--- src/rtl/nw_pkg.sv ---
// Shared definitions for the Needleman-Wunsch front end: base codes,
// loader FSM states and the ASCII-to-base mapping.
package nw_pkg;

    localparam logic [1:0] BASE_A = 2'b00;
    localparam logic [1:0] BASE_C = 2'b01;
    localparam logic [1:0] BASE_G = 2'b10;
    localparam logic [1:0] BASE_T = 2'b11;

    typedef enum logic [2:0] {
        LOAD_REF    = 3'd0,
        DRAIN_REF   = 3'd1,
        LOAD_QUERY  = 3'd2,
        DRAIN_QUERY = 3'd3,
        PRESENT     = 3'd4
    } state_t;

    // Returns {valid, code}; unknown characters map to code A with valid low.
    function automatic logic [2:0] ascii_to_base(input logic [7:0] ch);
        logic [2:0] res;
        case (ch)
            8'h41, 8'h61: res = {1'b1, BASE_A};
            8'h43, 8'h63: res = {1'b1, BASE_C};
            8'h47, 8'h67: res = {1'b1, BASE_G};
            8'h54, 8'h74: res = {1'b1, BASE_T};
            default:      res = {1'b0, BASE_A};
        endcase
        return res;
    endfunction

endpackage

--- src/rtl/base_encoder.sv ---
// Combinational ASCII nucleotide encoder with an invalid-character flag.
module base_encoder
    import nw_pkg::*;
(
    input  logic [7:0] in_data,
    output logic [1:0] code,
    output logic       invalid
);

    logic [2:0] dec_s;

    // Decode the character through the shared mapping
    always_comb begin
        dec_s   = ascii_to_base(in_data);
        code    = dec_s[1:0];
        invalid = ~dec_s[2];
    end

endmodule

--- src/rtl/seq_loader.sv ---
// Byte-serial loader that packs a reference and a query sequence into
// parallel 2-bit-per-base vectors and hands the frame off on valid/ready.
module seq_loader
    import nw_pkg::*;
#(
    parameter int REF_LEN    = 15,
    parameter int QUERY_LEN  = 10,
    parameter int BASE_WIDTH = 2
) (
    input  logic                            clk,
    input  logic                            rst,
    input  logic [7:0]                      in_data,
    input  logic                            in_valid,
    input  logic                            in_last,
    output logic                            in_ready,
    output logic [REF_LEN*BASE_WIDTH-1:0]   ref_seq,
    output logic [QUERY_LEN*BASE_WIDTH-1:0] query_seq,
    output logic                            seq_valid,
    input  logic                            seq_ready,
    output logic                            err_char,
    output logic                            err_len
);

    localparam int RIW = $clog2(REF_LEN + 1);
    localparam int QIW = $clog2(QUERY_LEN + 1);

    state_t                          state_q, state_d;
    logic [REF_LEN*BASE_WIDTH-1:0]   ref_q, ref_d;
    logic [QUERY_LEN*BASE_WIDTH-1:0] query_q, query_d;
    logic [RIW-1:0]                  ref_idx_q, ref_idx_d;
    logic [QIW-1:0]                  query_idx_q, query_idx_d;
    logic                            seq_valid_q, seq_valid_d;
    logic                            err_char_q, err_char_d;
    logic                            err_len_q, err_len_d;

    logic [1:0] enc_code_s;
    logic       enc_invalid_s;
    logic       accept_s;

    base_encoder u_enc (
        .in_data (in_data),
        .code    (enc_code_s),
        .invalid (enc_invalid_s)
    );

    assign accept_s  = in_valid && in_ready;
    assign in_ready  = (state_q != PRESENT);
    assign ref_seq   = ref_q;
    assign query_seq = query_q;
    assign seq_valid = seq_valid_q;
    assign err_char  = err_char_q;
    assign err_len   = err_len_q;

    // Next-state, packing and error-flag logic
    always_comb begin
        state_d     = state_q;
        ref_d       = ref_q;
        query_d     = query_q;
        ref_idx_d   = ref_idx_q;
        query_idx_d = query_idx_q;
        err_char_d  = err_char_q;
        err_len_d   = err_len_q;
        case (state_q)
            LOAD_REF: begin
                if (accept_s) begin
                    ref_d[(REF_LEN-1-int'(ref_idx_q))*BASE_WIDTH +: BASE_WIDTH] = BASE_WIDTH'(enc_code_s);
                    ref_idx_d  = ref_idx_q + RIW'(1);
                    err_char_d = err_char_q | enc_invalid_s;
                    if (in_last) begin
                        state_d   = LOAD_QUERY;
                        err_len_d = err_len_q | (ref_idx_q != RIW'(REF_LEN - 1));
                    end else if (ref_idx_q == RIW'(REF_LEN - 1)) begin
                        state_d = DRAIN_REF;
                    end else begin
                        state_d = LOAD_REF;
                    end
                end else begin
                    state_d = LOAD_REF;
                end
            end
            DRAIN_REF: begin
                if (accept_s) begin
                    err_len_d = 1'b1;
                    state_d   = in_last ? LOAD_QUERY : DRAIN_REF;
                end else begin
                    state_d = DRAIN_REF;
                end
            end
            LOAD_QUERY: begin
                if (accept_s) begin
                    query_d[(QUERY_LEN-1-int'(query_idx_q))*BASE_WIDTH +: BASE_WIDTH] = BASE_WIDTH'(enc_code_s);
                    query_idx_d = query_idx_q + QIW'(1);
                    err_char_d  = err_char_q | enc_invalid_s;
                    if (in_last) begin
                        state_d   = PRESENT;
                        err_len_d = err_len_q | (query_idx_q != QIW'(QUERY_LEN - 1));
                    end else if (query_idx_q == QIW'(QUERY_LEN - 1)) begin
                        state_d = DRAIN_QUERY;
                    end else begin
                        state_d = LOAD_QUERY;
                    end
                end else begin
                    state_d = LOAD_QUERY;
                end
            end
            DRAIN_QUERY: begin
                if (accept_s) begin
                    err_len_d = 1'b1;
                    state_d   = in_last ? PRESENT : DRAIN_QUERY;
                end else begin
                    state_d = DRAIN_QUERY;
                end
            end
            PRESENT: begin
                // Handoff clears everything so the next frame starts from zero
                if (seq_valid_q && seq_ready) begin
                    state_d     = LOAD_REF;
                    ref_d       = {(REF_LEN*BASE_WIDTH){1'b0}};
                    query_d     = {(QUERY_LEN*BASE_WIDTH){1'b0}};
                    ref_idx_d   = {RIW{1'b0}};
                    query_idx_d = {QIW{1'b0}};
                    err_char_d  = 1'b0;
                    err_len_d   = 1'b0;
                end else begin
                    state_d = PRESENT;
                end
            end
            default: begin
                state_d = LOAD_REF;
            end
        endcase
        seq_valid_d = (state_d == PRESENT);
    end

    // State and output registers
    always_ff @(posedge clk or negedge rst) begin
        if (!rst) begin
            state_q     <= LOAD_REF;
            ref_q       <= {(REF_LEN*BASE_WIDTH){1'b0}};
            query_q     <= {(QUERY_LEN*BASE_WIDTH){1'b0}};
            ref_idx_q   <= {RIW{1'b0}};
            query_idx_q <= {QIW{1'b0}};
            seq_valid_q <= 1'b0;
            err_char_q  <= 1'b0;
            err_len_q   <= 1'b0;
        end else begin
            state_q     <= state_d;
            ref_q       <= ref_d;
            query_q     <= query_d;
            ref_idx_q   <= ref_idx_d;
            query_idx_q <= query_idx_d;
            seq_valid_q <= seq_valid_d;
            err_char_q  <= err_char_d;
            err_len_q   <= err_len_d;
        end
    end

endmodule

--- config.mk ---
export PLATFORM = ihp-sg13g2
export DESIGN_NAME = seq_loader
export DESIGN_NICKNAME = d
export VERILOG_FILES = /design/src/rtl/nw_pkg.sv /design/src/rtl/base_encoder.sv /design/src/rtl/seq_loader.sv
export SDC_FILE = /design/constraint.sdc
export NUM_CORES = 1
export LEC_CHECK = 0
export ABC_AREA = 1
export ABC_CLOCK_PERIOD_IN_PS = 1350
export BUFFER_PORTS_ARGS = -buffer_cell sg13g2_buf_2
export CORE_ASPECT_RATIO = 1.25
export CORE_MARGIN = 20
export CORE_UTILIZATION = 55
export CTS_CLUSTER_DIAMETER = 200
export DETAILED_ROUTE_END_ITERATION = 10
export GPL_ROUTABILITY_DRIVEN = 0
export PLACE_DENSITY_LB_ADDON = 0.12
export SYNTH_ARGS = -nofsm -noshare
export SYNTH_HDL_FRONTEND = slang
export SYNTH_SLANG_ARGS = --single-unit
--- constraint.sdc ---
create_clock -name clk -period 1.35 [get_ports clk]
set_clock_uncertainty 0.1 [all_clocks]
set_input_delay 0 -clock clk [delete_from_list [all_inputs] [get_ports clk]]
set_output_delay 0 -clock clk [all_outputs]
set_load 0.01 [all_outputs]
==> results by group <==
Run status
  • Status: finished, violations left
  • Failing checks: fanout limit

Route
  • DRT Pass-1 Iters: 4
  • Via Count: 3291
  • Routed length on Metal2: 7500 microns
  • Via density: 5.59
  • Final wirelength: 12700 microns
  • Wire length per cell: 21.6 microns
  • Metal3 routed WL: 4670 microns
  • 1st-iter DRT viols: 161
  • Final ANT Viol Nets: 0
  • Post-route DRC: 0
  • Metal4 WL: 543 microns

Final layout
  • Ant. Diodes: 0
  • Fraction of layout cells with a size suffix above 1: 20.9%
  • Layout fillers: 557
  • Layout Nets: 603
  • Final instance area: 7710 sq um
  • Final Util: 71.2%
  • Layout area overhead: 22.3%

Timing
  • Final Hold Fails: 0
  • Final slew viol count: 0
  • Worst-Margin Slew: 0.242 ns
  • Final setup violation count: 0
  • Period Utilization, post-route: 94.0%
  • Setup total negative slack: 0 ns
  • Max frequency: 788 MHz
  • Slew HR: 90.3%
  • Max-fanout violation count: 1
  • RSZ-0062 raised after global routing: false
  • Tmin final: 1.27 ns

CTS
  • Longest Clk Path Bufs: 2
  • CTS H-Tree Depth: 4
  • CTS tree: done
  • Worst-Skew Late Latency: 0.33 ns
  • CTS sink count: 63
  • Clock slew at reported path FFs: 0.03 ns
  • CTS Buf Count: 17
  • CTS root buffer: buf_4

Power
  • Clock power share: 23.0%
  • Worst-case vdd ir drop: 8.03 mV
  • Reg power frac: 49.3%
  • Switching share of total power: 28.1%
  • Logic pwr share: 27.8%
  • Switch Pwr: 0.00171 W
  • Leakage: 237 nW
  • PwrDens: 788 nW/um^2
  • Cell internal pwr: 0.00436 W

Min path
  • Hold path endpoint: query_seq[1]
  • Type of the most critical hold path: in -> reg
  • Min-Delay Startpoint: in_data[7]
  • Hold Path Cell Cnt: 6

Floorplanning
  • Well Taps: 0
  • Core footprint: 10800 sq um
  • I/O pins: 67
  • Die Span Y: 160 microns
  • Die area: 21700 sq um
  • Std cell rows: 30
  • Initial Util: 58.2%
  • Die width: 136 microns

Yosys
  • Most common cell in the synthesized netlist: nand2_1
  • Register area share after synthesis: 48.9%
  • Netlist Area Pre-Place: 6310 sq um
  • Synth Instances: 462
  • Yosys cell types: 23
  • Yosys warns: 1
  • Top-area cell type share of the netlist area: 48.9%
  • Dominant cells by area after synthesis: dfrbpq_1, nand2_1, o21ai_1
  • Synth area leader: dfrbpq_1
  • Primary FF master, synth: dfrbpq_1
  • Avg Cell Area, Syn: 13.7 sq um
  • Syn_nets: 475
  • Number of synthesized register bits: 63
  • Commonest cells post-synth: nand2_1, dfrbpq_1, inv_1

Critical path
  • R2r worst-path depth: 8
  • Crit. End Element: flop
  • RR Endpoint: ref_seq[8]
  • WP data arrival: 1.37 ns
  • CP Max Fanout: 4
  • Crit path kind: in -> reg
  • Register-to-register setup slack: 0.10 ns
  • RR Startpoint: state_q[1]
  • CP Launch Type: input pin
  • CP Data Required Time: 1.45 ns

Placed design
  • IO buf count: 65
  • Post-place instance area: 7090 sq um
  • DPL Wire Length: 9970 microns

Global route
  • First-pass GRT wire length: 20300 microns
  • Initial antenna violation count: 0
  • Vias in the first global route: 3247
  • Maximum number of pins on one net before global-route repair: 17
  • GR Overflow Total: 0
  • GRT Total Usage: 8.34%

Flow run
  • Total of max-cap violations: 0
==> critical path, cell delays in order <==
cell	delay (ns)
dlygate4sd3_1	0.35
buf_2	0.08
nor2b_1	0.09
nand3_1	0.17
nand2_2	0.11
dlygate4sd3_1	0.39
nand2_1	0.08
o21ai_1	0.10
==> metrics by stage <==
| step | hold WS, ns | power [W] | setup WS, ns | std cells |
|---|---|---|---|---|
| floorplan | -0.00299 | 0.00415 | 0.229 | 462 |
| global placement | 0.138 | 0.00452 | 0.116 | 556 |
| detailed placement | 0.143 | 0.00456 | 0.0495 | 557 |
| CTS | 0.00103 | 0.00599 | 0.0452 | 583 |
| global route | 0.0373 | 0.00638 | 0.00474 | 589 |
| finish | 0.0192 | 0.00607 | 0.0812 | 589 |
==> sequential cells by signal, indices dropped and copies added, names as in the netlist <==
name	cells
err_char	1
err_len	1
query_idx_q	4
query_seq	20
ref_idx_q	4
ref_seq	30
seq_valid	1
state_q	2
==> metal layers <==
layer   share of wire [%]  vias to the layer above  global-route usage, %
Metal3                 37                       96                   11.3
Metal4                4.3                        0                  0.105
Metal2                 59                     1419                   23.1
Metal5                  0                        -                      0
Metal1                  -                     1776                      -
==> power groups by stage <==
stage / Sequential, W / Clock, W / Combinational (W)
6_report: 0.00299 / 0.00140 / 0.00169
4_1_cts: 0.00298 / 0.00143 / 0.00158
2_1_floorplan: 0.00296 / 0 / 0.00118
5_1_grt: 0.00301 / 0.00149 / 0.00188
3_3_place_gp: 0.00300 / 0 / 0.00152
3_5_place_dp: 0.00301 / 0 / 0.00155
==> layout make-up <==
class                           instances  area (sq um)  area share, %
Clock buffer                           17           392           5.08
Clock inverter                          1          5.44         0.0706
Inverter                               48           267           3.46
Multi-Input combinational cell        341          2810           36.4
Sequential cell                        63          3090           40.1
Timing Repair Buffer                  119          1150           14.9
==> logic make-up after synthesis <==
| family | synth area share (%) |
|---|---|
| AND/OR/NAND/NOR | 35.8 |
| flip-flops | 48.9 |
| buffers and inverters | 6.70 |
| AO/OA/AOI/OAI | 8.37 |
| XOR/XNOR | 0.230 |
==> what timing repair did <==
action                     4_1_cts  5_1_grt
resized for setup                0       11
hold endpoints to repair        29        0
hold buffers                     8        0
setup endpoints to repair        0       34
setup buffers                    0        6
==> cells in the final DEF (no fill, tap or decap), types with 9 or more instances in the layout <==
cell,synthesis,layout
nand2_1,155,154
buf_2,3,74
dfrbpq_1,63,61
inv_1,47,46
nor2_1,43,43
o21ai_1,38,38
nand3_1,35,35
buf_1,2,30
buf_8,5,19
a21oi_1,17,17
nor3_1,15,14
nand2_2,8,9
nor2b_1,9,9
==> worst max path at each step <==
stage / from / to / cells past startpoint
after detailed placement: state_q[1] / ref_seq[8] / 8
after global routing: state_q[1] / ref_seq[8] / 8
final: in_data[4] / ref_seq[20] / 8
after floorplan: seq_valid / ref_seq[4] / 7
after global placement: seq_valid / query_seq[18] / 7
after CTS: state_q[1] / ref_seq[8] / 8
Power figures use the tool's default switching activity.
